--- src/rtl/modn_updown_counter.sv ---
// modn_updown_counter: synchronous modulo-MOD up/down counter with clear, load, tc and wrap.
// Latency: q/wrap/load_err (and g) update one clk edge after sampling; tc is combinational.
// Backpressure: none; counts whenever en is high, cascade by feeding tc into the next en.
// Optional feature macro: COUNTER_GRAY_OUT_EN adds the registered Gray-code output g.
module modn_updown_counter #(
  parameter int unsigned     WIDTH = 4,
  parameter longint unsigned MOD   = 16
) (
  input  logic             clk,
  input  logic             rst,
  input  logic             clr,
  input  logic             load,
  input  logic [WIDTH-1:0] din,
  input  logic             en,
  input  logic             up,
  output logic [WIDTH-1:0] q,
  output logic             tc,
  output logic             wrap,
  output logic             load_err
`ifdef COUNTER_GRAY_OUT_EN
  ,
  output logic [WIDTH-1:0] g
`endif
);

  // Largest legal count value, truncated to the counter width.
  localparam logic [WIDTH-1:0] MAXV = WIDTH'(MOD - 64'd1);
  // Full-range modulus: wrap is taken from the adder carry/borrow instead of a comparator.
  localparam bit FULL = (MOD == (64'd1 << WIDTH));

  logic             at_max;
  logic             at_zero;
  logic             din_ok;
  logic [WIDTH:0]   inc;
  logic [WIDTH:0]   dec;
  logic [WIDTH-1:0] next_q;
  logic             next_wrap;
  logic             next_err;

  assign at_max  = (q == MAXV);
  assign at_zero = (q == '0);
  assign din_ok  = (din <= MAXV);

  // Extended-width increment/decrement so the top bit is the natural carry/borrow.
  assign inc = {1'b0, q} + (WIDTH + 1)'(1);
  assign dec = {1'b0, q} - (WIDTH + 1)'(1);

  // Terminal count for cascading; must stay combinational so the next stage counts this edge.
  assign tc = en & (up ? at_max : at_zero);

  // Next-state selection with priority clr > load > en > hold.
  always_comb begin
    next_q    = q;
    next_wrap = 1'b0;
    next_err  = 1'b0;
    if (clr) begin
      next_q = '0;
    end else if (load) begin
      if (din_ok) begin
        next_q = din;
      end else begin
        next_q   = MAXV;
        next_err = 1'b1;
      end
    end else if (en) begin
      if (up) begin
        if (FULL) begin
          next_q    = inc[WIDTH-1:0];
          next_wrap = inc[WIDTH];
        end else begin
          next_q    = at_max ? '0 : inc[WIDTH-1:0];
          next_wrap = at_max;
        end
      end else begin
        if (FULL) begin
          next_q    = dec[WIDTH-1:0];
          next_wrap = dec[WIDTH];
        end else begin
          next_q    = at_zero ? MAXV : dec[WIDTH-1:0];
          next_wrap = at_zero;
        end
      end
    end
  end

  // Count, wrap and load-error registers; reset kills any pending pulse immediately.
  always_ff @(posedge clk or posedge rst) begin
    if (rst) begin
      q        <= '0;
      wrap     <= 1'b0;
      load_err <= 1'b0;
    end else begin
      q        <= next_q;
      wrap     <= next_wrap;
      load_err <= next_err;
    end
  end

`ifdef COUNTER_GRAY_OUT_EN
  // Gray code of the value q takes on this edge, so g and q always line up.
  always_ff @(posedge clk or posedge rst) begin
    if (rst) begin
      g <= '0;
    end else begin
      g <= next_q ^ (next_q >> 1);
    end
  end
`endif

endmodule

--- config.mk ---
export PLATFORM = ihp-sg13g2
export DESIGN_NAME = modn_updown_counter
export DESIGN_NICKNAME = d
export VERILOG_FILES = /design/src/rtl/modn_updown_counter.sv
export SDC_FILE = /design/constraint.sdc
export NUM_CORES = 1
export LEC_CHECK = 0
export ABC_AREA = 1
export BUFFER_PORTS_ARGS = -buffer_cell sg13g2_buf_4
export CAP_MARGIN = 5
export CORE_AREA = 22 22 85 88
export DETAILED_ROUTE_END_ITERATION = 16
export DIE_AREA = 0 0 107 110
export GPL_TIMING_DRIVEN = 0
export SYNTH_ARGS = -nofsm -noshare
export SYNTH_HDL_FRONTEND = slang
export SYNTH_SLANG_ARGS = --single-unit
--- constraint.sdc ---
create_clock -name clk -period 0.85 [get_ports clk]
set_input_delay 0.085 -clock clk [delete_from_list [all_inputs] [get_ports clk]]
set_output_delay 0.085 -clock clk [all_outputs]
set_load 0.005 [all_outputs]
--- ihp-sg13g2_excerpts/config.mk ---
# From ihp-sg13g2/config.mk (excerpt)
# A value set with ?= is a default, which the design's own settings replace.
export DONT_USE_CELLS += \
sg13g2_lgcp_1 \
sg13g2_sighold \
sg13g2_slgcp_1 \
sg13g2_dfrbp_2
export MIN_ROUTING_LAYER    ?= Metal2
export MAX_ROUTING_LAYER    ?= Metal5
--- ihp-sg13g2_excerpts/tech.lef ---
# From ihp-sg13g2/lef/sg13g2_tech.lef (excerpt)
LAYER Metal2
  TYPE ROUTING ;
  DIRECTION VERTICAL ;
  PITCH 0.48 ;
  WIDTH 0.20 ;
END Metal2
LAYER Metal3
  TYPE ROUTING ;
  DIRECTION HORIZONTAL ;
  PITCH 0.42 ;
  WIDTH 0.20 ;
END Metal3
LAYER Metal4
  TYPE ROUTING ;
  DIRECTION VERTICAL ;
  PITCH 0.48 ;
  WIDTH 0.20 ;
END Metal4
LAYER Metal5
  TYPE ROUTING ;
  DIRECTION HORIZONTAL ;
  PITCH 0.42 ;
  WIDTH 0.20 ;
END Metal5
# From ihp-sg13g2/lef/sg13g2_stdcell.lef (excerpt)
SITE CoreSite
  CLASS CORE ;
  SIZE 0.48 BY 3.78 ;
END CoreSite
--- ihp-sg13g2_excerpts/setRC.tcl ---
# From ihp-sg13g2/setRC.tcl (excerpt)
# kohm/um and pF/um, for estimates until the routed wires are extracted.
set_layer_rc -layer Metal2 -resistance 2.53519E-03 -capacitance 1.69121E-04
set_layer_rc -layer Metal3 -resistance 1.54329E-03 -capacitance 1.82832E-04
set_layer_rc -layer Metal4 -resistance 6.31424E-04 -capacitance 1.66454E-04
set_layer_rc -layer Metal5 -resistance 6.84051E-04 -capacitance 8.57431E-05
set_wire_rc -signal -resistance 2.07259E-03 -capacitance 1.73072E-04
set_wire_rc -clock -resistance 2.48603E-03 -capacitance 1.44812E-04
--- ihp-sg13g2_excerpts/cells.lib ---
/* Excerpt of the cell library that the flow read, with its values unchanged. It holds, for a
   selection of cell families, the type with the most total area after synthesis of the first run.
   It also covers part of the worst setup path after layout of the first run. Some of that path's
   arcs have their delay table, in full. Other cells, attributes and tables are omitted. */
/* ihp-sg13g2/lib/sg13g2_stdcell_typ_1p20V_25C.lib */
library (sg13g2_stdcell_typ_1p20V_25C) {
  delay_model : table_lookup;
  capacitive_load_unit (1,pf);
  leakage_power_unit : "1pW";
  time_unit : "1ns";
  voltage_unit : "1V";
  input_threshold_pct_fall : 50;
  input_threshold_pct_rise : 50;
  nom_temperature : 25;
  nom_voltage : 1.2;
  output_threshold_pct_fall : 50;
  output_threshold_pct_rise : 50;
  slew_lower_threshold_pct_fall : 20;
  slew_lower_threshold_pct_rise : 20;
  slew_upper_threshold_pct_fall : 80;
  slew_upper_threshold_pct_rise : 80;
  operating_conditions (sg13g2_stdcell_typ_1p20V_25C) {
    process : 1;
    temperature : 25;
    voltage : 1.2;
  }
  lu_table_template (TIMING_DELAY_7x7ds1) {
    variable_1 : input_net_transition;
    variable_2 : total_output_net_capacitance;
  }
  cell (sg13g2_buf_2) {
    area : 9.072;
    pin (X) {
      direction : "output";
      function : "A";
      max_capacitance : 0.6;
      timing () {
        related_pin : "A";
        timing_sense : positive_unate;
        timing_type : combinational;
        cell_fall (TIMING_DELAY_7x7ds1) {
          index_1 ("0.0186, 0.0966, 0.174, 0.3294, 0.6408, 1.263, 2.5074");
          index_2 ("0.001, 0.0468, 0.078, 0.1296, 0.216, 0.36, 0.6");
          values ( \
            "0.0610477, 0.122568, 0.157706, 0.215185, 0.311077, 0.470558, 0.736255", \
            "0.0973287, 0.160149, 0.195372, 0.252816, 0.348678, 0.508213, 0.773823", \
            "0.121182, 0.185907, 0.221283, 0.278717, 0.374545, 0.533945, 0.799671", \
            "0.154834, 0.224317, 0.259635, 0.317004, 0.4127, 0.572011, 0.837483", \
            "0.200369, 0.278554, 0.314848, 0.371552, 0.466412, 0.625818, 0.890958", \
            "0.25536, 0.348347, 0.386094, 0.442896, 0.537948, 0.696205, 0.961124", \
            "0.323575, 0.436744, 0.478766, 0.539276, 0.635419, 0.794093, 1.05872" \
          );
        }
      }
    }
    pin (A) {
      direction : "input";
      capacitance : 0.00261926;
    }
  }
  cell (sg13g2_dfrbpq_1) {
    area : 48.9888;
    cell_leakage_power : 510.516;
    pin (Q) {
      direction : "output";
      function : "IQ";
      max_capacitance : 0.3;
    }
    pin (CLK) {
      direction : "input";
      capacitance : 0.00276968;
    }
    pin (D) {
      direction : "input";
      capacitance : 0.00141962;
    }
    pin (RESET_B) {
      direction : "input";
      capacitance : 0.00508666;
    }
    ff (IQ,IQN) {
      clear : "RESET_B'";
      clocked_on : "CLK";
      next_state : "D";
    }
  }
  cell (sg13g2_inv_1) {
    area : 5.4432;
    cell_leakage_power : 63.0032;
    pin (Y) {
      direction : "output";
      function : "!(A)";
      max_capacitance : 0.3;
    }
    pin (A) {
      direction : "input";
      capacitance : 0.00286745;
    }
  }
  cell (sg13g2_nand2_1) {
    area : 7.2576;
    cell_leakage_power : 81.2456;
    pin (Y) {
      direction : "output";
      function : "!(A*B)";
      max_capacitance : 0.3;
    }
    pin (A) {
      direction : "input";
      capacitance : 0.00288593;
    }
    pin (B) {
      direction : "input";
      capacitance : 0.00297812;
    }
  }
  cell (sg13g2_nand3_1) {
    area : 9.072;
    pin (Y) {
      direction : "output";
      function : "!(A*B*C)";
      max_capacitance : 0.3;
      timing () {
        related_pin : "A";
        timing_sense : negative_unate;
        timing_type : combinational;
        cell_rise (TIMING_DELAY_7x7ds1) {
          index_1 ("0.0186, 0.0966, 0.174, 0.3294, 0.6408, 1.263, 2.5074");
          index_2 ("0.001, 0.0234, 0.039, 0.0648, 0.108, 0.18, 0.3");
          values ( \
            "0.0256186, 0.0893872, 0.132626, 0.204086, 0.323584, 0.523091, 0.854981", \
            "0.0492942, 0.132368, 0.176997, 0.248766, 0.368561, 0.568178, 0.900278", \
            "0.0610425, 0.166523, 0.216295, 0.290763, 0.410918, 0.610094, 0.942383", \
            "0.0764684, 0.219743, 0.282208, 0.3685, 0.496372, 0.6983, 1.03041", \
            "0.093772, 0.296743, 0.380926, 0.493789, 0.64748, 0.868578, 1.20932", \
            "0.109851, 0.394886, 0.516224, 0.669968, 0.874703, 1.14801, 1.53438", \
            "0.116703, 0.512206, 0.685813, 0.909425, 1.19502, 1.56868, 2.06045" \
          );
        }
      }
    }
    pin (A) {
      direction : "input";
      capacitance : 0.00287977;
    }
    pin (B) {
      direction : "input";
      capacitance : 0.00300949;
    }
    pin (C) {
      direction : "input";
      capacitance : 0.00297917;
    }
  }
  cell (sg13g2_nor2_1) {
    area : 7.2576;
    cell_leakage_power : 82.9235;
    pin (Y) {
      direction : "output";
      function : "!(A+B)";
      max_capacitance : 0.3;
    }
    pin (A) {
      direction : "input";
      capacitance : 0.00304068;
    }
    pin (B) {
      direction : "input";
      capacitance : 0.00291906;
    }
  }
}
### Use of the excerpt's cells after synthesis of the first run

Instances and area
* dfrbpq_1: count 5, total area 244.9 µm²
* nand2_1: count 15, total area 108.9 µm²
* nand3_1: count 9, total area 81.6 µm²
* nor2_1: count 5, total area 36.3 µm²
* inv_1: count 6, total area 32.7 µm²
* types not in the excerpt (12): count 15, total area 161.5 µm²
* all cells: count 55, total area 665.9 µm²

### Worst setup path after layout of the first run, arc by arc

With extracted wires. A load is pins plus wire; the timer also models wire resistance, so a delay can differ from the table's value at that load.

* path kind: reg-to-reg
* launch clock arrival: 0.1407 ns

Arcs
* dfrbpq_2: arc CLK -> Q, transitions rise -> fall, input wire delay 0.0000 ns, slew at the input 0.0376 ns, fanout 4, load capacitance 0.0210 pF, arc delay 0.2030 ns
* nor2_2: arc A -> Y, transitions fall -> rise, input wire delay 0.0004 ns, slew at the input 0.0448 ns, fanout 2, load capacitance 0.0073 pF, arc delay 0.0666 ns
* nand3_1: arc A -> Y, transitions rise -> fall, input wire delay 0.0001 ns, slew at the input 0.0502 ns, fanout 2, load capacitance 0.0067 pF, arc delay 0.0899 ns
* buf_1: arc A -> X, transitions fall -> fall, input wire delay 0.0001 ns, slew at the input 0.0804 ns, fanout 1, load capacitance 0.0036 pF, arc delay 0.0851 ns
* buf_2: arc A -> X, transitions fall -> fall, input wire delay 0.0000 ns, slew at the input 0.0232 ns, fanout 2, load capacitance 0.0073 pF, arc delay 0.0717 ns
* nand2_1: arc B -> Y, transitions fall -> rise, input wire delay 0.0001 ns, slew at the input 0.0244 ns, fanout 1, load capacitance 0.0044 pF, arc delay 0.0382 ns
* nand2_1: arc A -> Y, transitions rise -> fall, input wire delay 0.0000 ns, slew at the input 0.0344 ns, fanout 1, load capacitance 0.0037 pF, arc delay 0.0464 ns
* nand3_1: arc A -> Y, transitions fall -> rise, input wire delay 0.0000 ns, slew at the input 0.0367 ns, fanout 1, load capacitance 0.0046 pF, arc delay 0.0422 ns
* nand2_1: arc A -> Y, transitions rise -> fall, input wire delay 0.0000 ns, slew at the input 0.0464 ns, fanout 1, load capacitance 0.0034 pF, arc delay 0.0489 ns
* nand2_1: arc A -> Y, transitions fall -> rise, input wire delay 0.0000 ns, slew at the input 0.0410 ns, fanout 1, load capacitance 0.0021 pF, arc delay 0.0322 ns

* arrival time: 0.8656 ns
* data required time: 0.8741 ns
* path slack: 0.0085 ns

==> results of run 1 <==
==> path summary, 6_finish.rpt <==
path / startpoint / end / slack (ns)
max in group asynchronous: rst / wrap / 0.58
min in group asynchronous: rst / q[0] / 0.25
worst min-delay path: clr / wrap / 0.09
worst max register to register: q[1] / q[3] / 0.009
worst max-delay path: q[1] / q[3] / 0.009
worst min register to register: q[3] / q[3] / 0.34
==> cells in the final DEF, fill, tap and decap left out <==
cell | synthesis | routed
nand3b_1 | 1 | 1
buf_4 | 0 | 15
o21ai_1 | 3 | 3
nor4_2 | 1 | 1
nand2_2 | 0 | 1
buf_1 | 1 | 10
dfrbpq_1 | 5 | 2
a21o_1 | 1 | 1
inv_1 | 6 | 7
and2_1 | 1 | 1
nor3_1 | 1 | 1
nand3_1 | 9 | 9
nor3_2 | 1 | 1
nor2_2 | 1 | 3
tielo | 1 | 1
nor2b_2 | 0 | 1
nor2_1 | 5 | 3
buf_2 | 0 | 6
nand2b_1 | 2 | 2
nand2_1 | 15 | 14
dfrbpq_2 | 0 | 3
==> synthesized netlist by cell type <==
cell      count  area share (%)
a21o_1        1             1.9
and2_1        1             1.4
buf_1         1             1.1
dfrbpq_1      5              37
inv_1         6             4.9
nand2_1      15              16
nand2b_1      2             2.7
nand3_1       9              12
nand3b_1      1             1.9
nor2_1        5             5.4
nor2_2        1             1.6
nor2b_1       1             1.4
nor3_1        1             1.4
nor3_2        1             2.5
nor4_2        1             3.3
o21ai_1       3             4.1
tielo         1             1.1
==> cells by family (layout without fill, tap and decap cells) <==
group,count (synthesis),count (layout),synth area share (%)
DFF,5,5,36.8
and+or+nand+nor,38,38,50.1
buffers and inverters,7,38,5.99
AOI/OAI and AO/OA,4,4,5.99
other,1,1,1.09
==> metrics by stage <==
stage	total power [mW]	std cells
6_report	0.649	86
5_1_grt	0.687	86
4_1_cts	0.642	83
3_5_place_dp	0.486	70
3_3_place_gp	0.483	70
2_1_floorplan	0.416	55
==> power by group through the flow <==
stage / clock network (mW) / registers (mW) / logic [mW]
after floorplan: 0 / 0.356 / 0.0597
after global placement: 0 / 0.361 / 0.122
after detailed placement: 0 / 0.361 / 0.124
after CTS: 0.136 / 0.359 / 0.146
after global routing: 0.149 / 0.359 / 0.179
final: 0.131 / 0.358 / 0.161
==> repair_timing <==
action                                  CTS  global route
resized for setup                         5             5
setup buffers                             9             5
endpoints found under the setup margin    2             4
pin swaps                                 3             6
==> registers in the layout, indices dropped and copies added (netlist names) <==
| name | flops |
|---|---|
| q | 4 |
| wrap | 1 |
==> routing by layer <==
metal	vias up	routed length (um)	GRT usage, %
Metal5	-	0	0
Metal4	0	27	0
Metal3	8	908	3.95
Metal2	188	893	4.82
Metal1	240	-	-
==> area by class of cell <==
type	instances	area, sq um
fillers	307	3010
inverters	6	32.7
clock buffers	3	27.2
clock inverters	1	5.44
repair buffers	27	310
flip-flops and latches	5	250
multi-input cells	42	388
plain buffers	1	7.26
tie cells	1	7.26
==> impl_metrics.env, run 1 <==
export IMPL_cts_buffers=3
export IMPL_drv_fanout=0
export IMPL_slew_headroom_pct=92.5
export IMPL_ys_seq_area_share_pct=36.8
export IMPL_grt_pass1_wl_mm=2.69
export IMPL_cts_hold_buf=0
export IMPL_cp_max_fo=4
export IMPL_nWellTaps=0
export IMPL_vias=436
export IMPL_avgSynthCellArea_sq_um=12.1
export IMPL_p_leak_nw=190
export IMPL_netlist_instances=55
export IMPL_fin_util_pct=25.5
export IMPL_swShare_pct=22.0
export IMPL_fp_row_count=17
export IMPL_antenna_found_initial=0
export IMPL_synth_nets=65
export IMPL_port_buffers=15
export IMPL_finalCritPeriodShare_pct=99.0
export IMPL_wl_mm=1.83
export IMPL_required_ns=0.87
export IMPL_die_area_sq_um=11800
export IMPL_path_buf_inv=2
export IMPL_clkLatencyLatePin_ns=0.14
export IMPL_worstSetupPathType="reg -> reg"
export IMPL_antennaDiodeCount=0
export IMPL_area_growth_pct=54.5
export IMPL_min_path_type="in -> reg"
export IMPL_root_buffer="buf_2"
export IMPL_first_pass_iters=4
export IMPL_h_tree_depth=1
export IMPL_worstSetupEndpointType="flop"
export IMPL_pwr_density_cell_nw_per_um2=631
export IMPL_grt_overflow=0
export IMPL_clockBufferDepth=2
export IMPL_cts_tree="built"
export IMPL_status="finished, final reports clean"
export IMPL_placed_area_sq_um=884
export IMPL_start_util_pct=16.5
export IMPL_die_h_um=110
export IMPL_seqPwrFrac_pct=55.1
export IMPL_fmax_mhz=1190
export IMPL_p_int_uw=506
export IMPL_routed_via_density=5.07
export IMPL_clkTransAtPathRegs_ns=0.04
export IMPL_ir_worst_vdd_v=0.00310
export IMPL_cts_sinks=5
export IMPL_ys_warn_count=1
export IMPL_finalSetupTns_ns=0
export IMPL_netlist_area_sq_um=666
export IMPL_synth_seq_cells=5
export IMPL_power_frac_clock_pct=20.2
export IMPL_ant_nets=0
export IMPL_path_common_cell="nand2_1"
export IMPL_pre_cts_ws_ns=0.00884
export IMPL_drtIter0Drc=24
export IMPL_reg2reg_depth=9
export IMPL_critPathTopFamily="simple AND/OR/NAND/NOR gates"
export IMPL_die_w_um=107
export IMPL_gp_congestion=0.505
export IMPL_remaining_drc_errors=0
export IMPL_ys_types=17
export IMPL_finalHoldViolCount=0
export IMPL_core_area_sq_um=4040
export IMPL_cp_depth=9
export IMPL_start_kind="flop"
export IMPL_setup_violations=0
export IMPL_crit_path_max_incr_delay_ns=0.20
export IMPL_slowest_stage="dfrbpq_2"
export IMPL_grt_max_degree=8
export IMPL_finalCriticalPeriod_ns=0.841
export IMPL_worst_slack_ns=0.00851
export IMPL_nets=97
export IMPL_slew_viol_final=0
export IMPL_wl_per_cell_um=21.3
export IMPL_skew_ns=0.00263
export IMPL_worst_slew_pin_slew_ns=0.188
export IMPL_comb_power_share_pct=24.7
export IMPL_grt_setup_unrepaired="true"
export IMPL_grt_usage_pct=2.17
export IMPL_holdPathStages=2
export IMPL_io_pins=17
export IMPL_maxCapViolCount=0
export IMPL_drive_above_1_share_pct=36.0
export IMPL_dp_hpwl_mm=1.33
export IMPL_path_cells="nor2_2, nand3_1, buf_1, buf_2, nand2_1, nand2_1, nand3_1, nand2_1, nand2_1"
export IMPL_timing_hold_ws_ns=0.0933
export IMPL_postLayoutCellArea_sq_um=1030
export IMPL_worstPathArrival_ns=0.87
export IMPL_switching_power_uw=143
export IMPL_first_global_vias=448
No activity file was read; power rests on OpenSTA's default activity.
==> run 2, diff against run 1 <==
clock period = 1 ns   (was 0.85 ns; I/O delays follow)
==> impl_metrics.env, run 2 (synthesis results as in run 1) <==
export IMPL_status="finished, final reports clean"
export IMPL_nets=90
export IMPL_root_buffer="buf_2"
export IMPL_required_ns=0.90
export IMPL_wl_per_cell_um=22.0
export IMPL_skew_ns=0.00219
export IMPL_wl_metal2_um=797
export IMPL_gp_congestion=0.505
export IMPL_slew_headroom_pct=92.5
export IMPL_die_area_sq_um=11800
export IMPL_regArea_sq_um=250
export IMPL_setup_violations=0
export IMPL_min_to="wrap"
export IMPL_reg_largest_list="q (4), wrap (1)"
export IMPL_finalCritPeriodShare_pct=91.2
export IMPL_wl_metal4_um=53
export IMPL_finalCriticalPeriod_ns=0.912
export IMPL_drtIter0Drc=21
export IMPL_worstPathArrival_ns=0.81
export IMPL_drive_above_1_share_pct=32.9
export IMPL_worstSetupPathType="reg -> out"
export IMPL_nWellTaps=0
export IMPL_largest_register_ffs=4
export IMPL_maxCapViolCount=0
export IMPL_start_kind="flop"
export IMPL_remaining_drc_errors=0
export IMPL_comb_power_share_pct=21.8
export IMPL_port_buffers=15
export IMPL_grt_max_degree=8
export IMPL_r2r_start="q[0]"
export IMPL_holdPathStages=2
export IMPL_cts_buffers=3
export IMPL_power_frac_clock_pct=20.7
export IMPL_p_leak_nw=194
export IMPL_cp_max_fo=5
export IMPL_h_tree_depth=1
export IMPL_antennaDiodeCount=0
export IMPL_routed_via_density=5.28
export IMPL_vias=417
export IMPL_seqPwrFrac_pct=57.5
export IMPL_critPathTopFamily="simple AND/OR/NAND/NOR gates"
export IMPL_p_int_uw=419
export IMPL_reg2reg_depth=8
export IMPL_multi_input_area_sq_um=381
export IMPL_die_w_um=107
export IMPL_wl_mm=1.74
export IMPL_timing_hold_ws_ns=0.116
export IMPL_cts_sinks=5
export IMPL_area_growth_pct=45.0
export IMPL_r2r_slack_ns=0.17
export IMPL_fmax_mhz=1100
export IMPL_core_area_sq_um=4040
export IMPL_ant_nets=0
export IMPL_reg2reg_to="q[2]"
export IMPL_ir_worst_vdd_v=0.00346
export IMPL_worst_slew_pin_slew_ns=0.188
export IMPL_worst_slack_ns=0.0877
export IMPL_antenna_found_initial=0
export IMPL_fp_row_count=17
export IMPL_first_global_vias=419
export IMPL_cts_tree="built"
export IMPL_slew_viol_final=0
export IMPL_slowest_stage="dfrbpq_2"
export IMPL_worstSetupEndpointType="output pin"
export IMPL_drv_fanout=0
export IMPL_fill_cells=310
export IMPL_pre_cts_ws_ns=0.159
export IMPL_path_buf_inv=1
export IMPL_crit_path_max_incr_delay_ns=0.21
export IMPL_clkTransAtPathRegs_ns=0.04
export IMPL_metal3_length_um=884
export IMPL_start_util_pct=16.5
export IMPL_swShare_pct=21.4
export IMPL_io_pins=17
export IMPL_pwr_density_cell_nw_per_um2=552
export IMPL_clkLatencyLatePin_ns=0.14
export IMPL_grt_usage_pct=2.08
export IMPL_finalHoldViolCount=0
export IMPL_path_cells="nor2_2, nand3_1, nor2b_2, nor2_1, buf_4"
export IMPL_dp_hpwl_mm=1.33
export IMPL_switching_power_uw=114
export IMPL_grt_pass1_wl_mm=2.54
export IMPL_first_pass_iters=4
export IMPL_die_h_um=110
export IMPL_hp_start="clr"
export IMPL_regMostFlops="q"
export IMPL_final_cell_mix="15 x nand2_1, 15 x buf_4, 9 x nand3_1"
export IMPL_min_path_type="in -> reg"
export IMPL_clockBufferDepth=2
export IMPL_grt_overflow=0
export IMPL_top_layer="Metal4"
## run 2: cell count changes in the layout (fill, tap and decap cells not counted), sizes merged
cell and change:
buf -7
## run 2: cell type report
cell class,count,area share [%]
Buffer,1,0.752
Timing Repair Buffer,20,26.3
Tie cell,1,0.752
Clock inverter,1,0.564
Inverter,6,3.38
Multi-Input combinational cell,42,39.5
Clock buffer,3,2.82
Sequential cell,5,25.9
## run 2: repair_timing
| action | in CTS | in global routing |
|---|---|---|
| endpoints found under the hold margin | 0 | 0 |
| hold buffers | 0 | 0 |
| setup buffers | 1 | 4 |
| pin swaps | 1 | 3 |
| gates resized for setup | 0 | 5 |
| endpoints found under the setup margin | 1 | 1 |
## run 2: stage by stage
step	setup TNS [ns]	total power [mW]	cell area [sq um]	std cells	utilization, %
floorplan	0	0.353	666	55	-
global placement	0	0.410	884	70	21.9
detailed placement	0	0.413	884	70	21.9
CTS	0	0.528	924	75	22.9
global route	-0.0135	0.563	965	79	23.9
finish	0	0.533	965	79	23.9
## run 2: worst max path at each step
stage / start / to / slack [ns] / cells past startpoint
5_1_grt: q[0] / tc / -0.01 / 5
3_5_place_dp: q[0] / q[3] / 0.16 / 7
3_3_place_gp: q[0] / tc / 0.17 / 5
6_report: q[0] / tc / 0.09 / 5
4_1_cts: q[0] / tc / 0.01 / 5
2_1_floorplan: q[0] / q[3] / 0.26 / 7
## run 2: power by group through the flow
stage | combinational (mW) | sequential, mW | clock, mW
global route | 0.130 | 0.308 | 0.125
floorplan | 0.0507 | 0.303 | 0
global placement | 0.104 | 0.307 | 0
finish | 0.116 | 0.307 | 0.110
CTS | 0.108 | 0.305 | 0.116
detailed placement | 0.106 | 0.307 | 0
## run 2: worst register-to-register path: stages, from the launching register on
cell and delay, ns:
dfrbpq_2 0.21, nor2_2 0.08, buf_1 0.09, nand2_1 0.08, nand2_1 0.05, nand2_1 0.05
nand3_1 0.04, nand3_1 0.07, nand2_1 0.04
## run 2: routing by layer
layer	up-vias	GRT usage, %
Metal1	226	-
Metal2	176	4.45
Metal3	15	3.89
Metal4	0	0
Metal5	-	0
==> run 3, diff against run 2 <==
CELL_PAD_IN_SITES_DETAIL_PLACEMENT = 0   (was default)
CELL_PAD_IN_SITES_GLOBAL_PLACEMENT = 1   (was default)
PLACE_DENSITY_LB_ADDON = 0.1   (was default)
==> impl_metrics.env, run 3 (synthesis results as in run 1) <==
export IMPL_io_pins=17
export IMPL_reg2reg_to="q[3]"
export IMPL_drtIter0Drc=11
export IMPL_worstSetupEndpointType="output pin"
export IMPL_area_growth_pct=45.5
export IMPL_postLayoutCellArea_sq_um=969
export IMPL_remaining_drc_errors=0
export IMPL_die_w_um=107
export IMPL_grt_max_degree=8
export IMPL_root_buffer="buf_2"
export IMPL_drv_fanout=0
export IMPL_cts_hold_buf=0
export IMPL_wl_per_cell_um=21.8
export IMPL_die_h_um=110
export IMPL_reg2reg_depth=8
export IMPL_first_global_vias=410
export IMPL_slew_headroom_pct=92.3
export IMPL_clkLatencyLatePin_ns=0.14
export IMPL_holdPathStages=2
export IMPL_pwr_density_cell_nw_per_um2=554
export IMPL_drive_above_1_share_pct=31.3
export IMPL_gp_congestion=0.492
export IMPL_finalCritPeriodShare_pct=90.9
export IMPL_ir_worst_vdd_v=0.00339
export IMPL_hp_start="clr"
export IMPL_start_kind="flop"
export IMPL_regMostFlops="q"
export IMPL_grt_overflow=0
export IMPL_worst_slack_ns=0.0905
export IMPL_status="finished, final reports clean"
export IMPL_r2r_start="q[0]"
export IMPL_fp_row_count=17
export IMPL_nets=91
export IMPL_routed_via_density=4.94
export IMPL_core_area_sq_um=4040
export IMPL_antenna_found_initial=0
export IMPL_maxCapViolCount=0
export IMPL_cp_max_fo=5
export IMPL_clockBufferDepth=2
export IMPL_worst_slew_pin_slew_ns=0.194
export IMPL_grt_usage_pct=2.17
export IMPL_placed_area_sq_um=884
export IMPL_fmax_mhz=1100
export IMPL_ant_nets=0
export IMPL_final_cell_mix="15 x nand2_1, 15 x buf_4, 9 x nand3_1"
export IMPL_vias=395
export IMPL_setup_violations=0
export IMPL_clkTransAtPathRegs_ns=0.04
export IMPL_slew_viol_final=0
export IMPL_wl_mm=1.74
export IMPL_pre_cts_ws_ns=0.129
export IMPL_p_leak_nw=194
export IMPL_min_path_type="in -> reg"
export IMPL_finalHoldViolCount=0
export IMPL_wl_metal4_um=0
export IMPL_cts_tree="built"
export IMPL_fill_cells=300
export IMPL_grt_pass1_wl_mm=2.61
export IMPL_port_buffers=15
export IMPL_worstSetupPathType="reg -> out"
export IMPL_wl_metal2_um=941
export IMPL_first_pass_iters=2
export IMPL_worstPathArrival_ns=0.81
export IMPL_dp_hpwl_mm=1.41
export IMPL_min_to="wrap"
export IMPL_largest_register_ffs=4
export IMPL_cts_buffers=3
export IMPL_antennaDiodeCount=0
export IMPL_h_tree_depth=1
export IMPL_metal3_length_um=801
export IMPL_skew_ns=0.00421
export IMPL_r2r_slack_ns=0.15
export IMPL_finalSetupTns_ns=0
export IMPL_finalCriticalPeriod_ns=0.909
export IMPL_reg_largest_list="q (4), wrap (1)"
export IMPL_required_ns=0.90
export IMPL_cts_sinks=5
export IMPL_start_util_pct=16.5
export IMPL_die_area_sq_um=11800
export IMPL_nWellTaps=0
## run 3: cell count changes in the layout (fill, tap and decap cells not counted), sizes merged
cell | before | now
buf | 24 | 25
## run 3: how the worst max path moves through the flow
stage,start,endpoint,slack [ns],depth (start not counted)
6_report,q[1],tc,0.09,5
5_1_grt,q[1],tc,-0.02,5
4_1_cts,q[0],tc,0.009,5
3_5_place_dp,q[0],q[3],0.13,7
3_3_place_gp,q[0],q[3],0.11,7
2_1_floorplan,q[0],q[3],0.26,7
## run 3: cell type report
class | count | area [sq um] | area share, %
sequential | 5 | 250 | 25.8
timing repair buffer | 21 | 261 | 27.0
multi-input combinational | 42 | 377 | 39.0
tie | 1 | 7.26 | 0.749
clock inverter | 1 | 5.44 | 0.562
inverter | 6 | 32.7 | 3.37
clock buffer | 3 | 27.2 | 2.81
buffer | 1 | 7.26 | 0.749
## run 3: power breakdown
| part | internal [mW] | total, mW | switching (mW) |
|---|---|---|---|
| Sequential | 0.293 | 0.307 | 0.0140 |
| Clock | 0.0618 | 0.112 | 0.0503 |
| Combinational | 0.0654 | 0.118 | 0.0521 |
| Total | 0.420 | 0.536 | 0.116 |
## run 3: timing repair
action,4_1_cts,5_1_grt
endpoints found under the hold margin,0,0
pin swaps,1,3
setup endpoints to repair,1,2
gates resized for setup,0,4
setup buffers,1,5
## run 3: routing by layer
metal	track usage [%]	vias up	part of all wire, %
Metal1	-	229	-
Metal2	5.23	166	54
Metal4	0	0	0
Metal5	0	-	0
Metal3	3.60	0	46
## run 3: critical path, stage by stage, from the launching register on
cell,delay (ns)
dfrbpq_2,0.21
nor2_2,0.08
nand3_1,0.10
nor2b_2,0.11
nor2_1,0.07
buf_4,0.10
## run 3: through the flow
stage / util [%] / power [mW] / cells / hold slack [ns]
floorplan: - / 0.353 / 55 / 0.157
global placement: 21.9 / 0.417 / 70 / 0.264
detailed placement: 21.9 / 0.415 / 70 / 0.264
CTS: 22.9 / 0.530 / 75 / 0.113
global route: 24.0 / 0.565 / 80 / 0.106
finish: 24.0 / 0.536 / 80 / 0.113
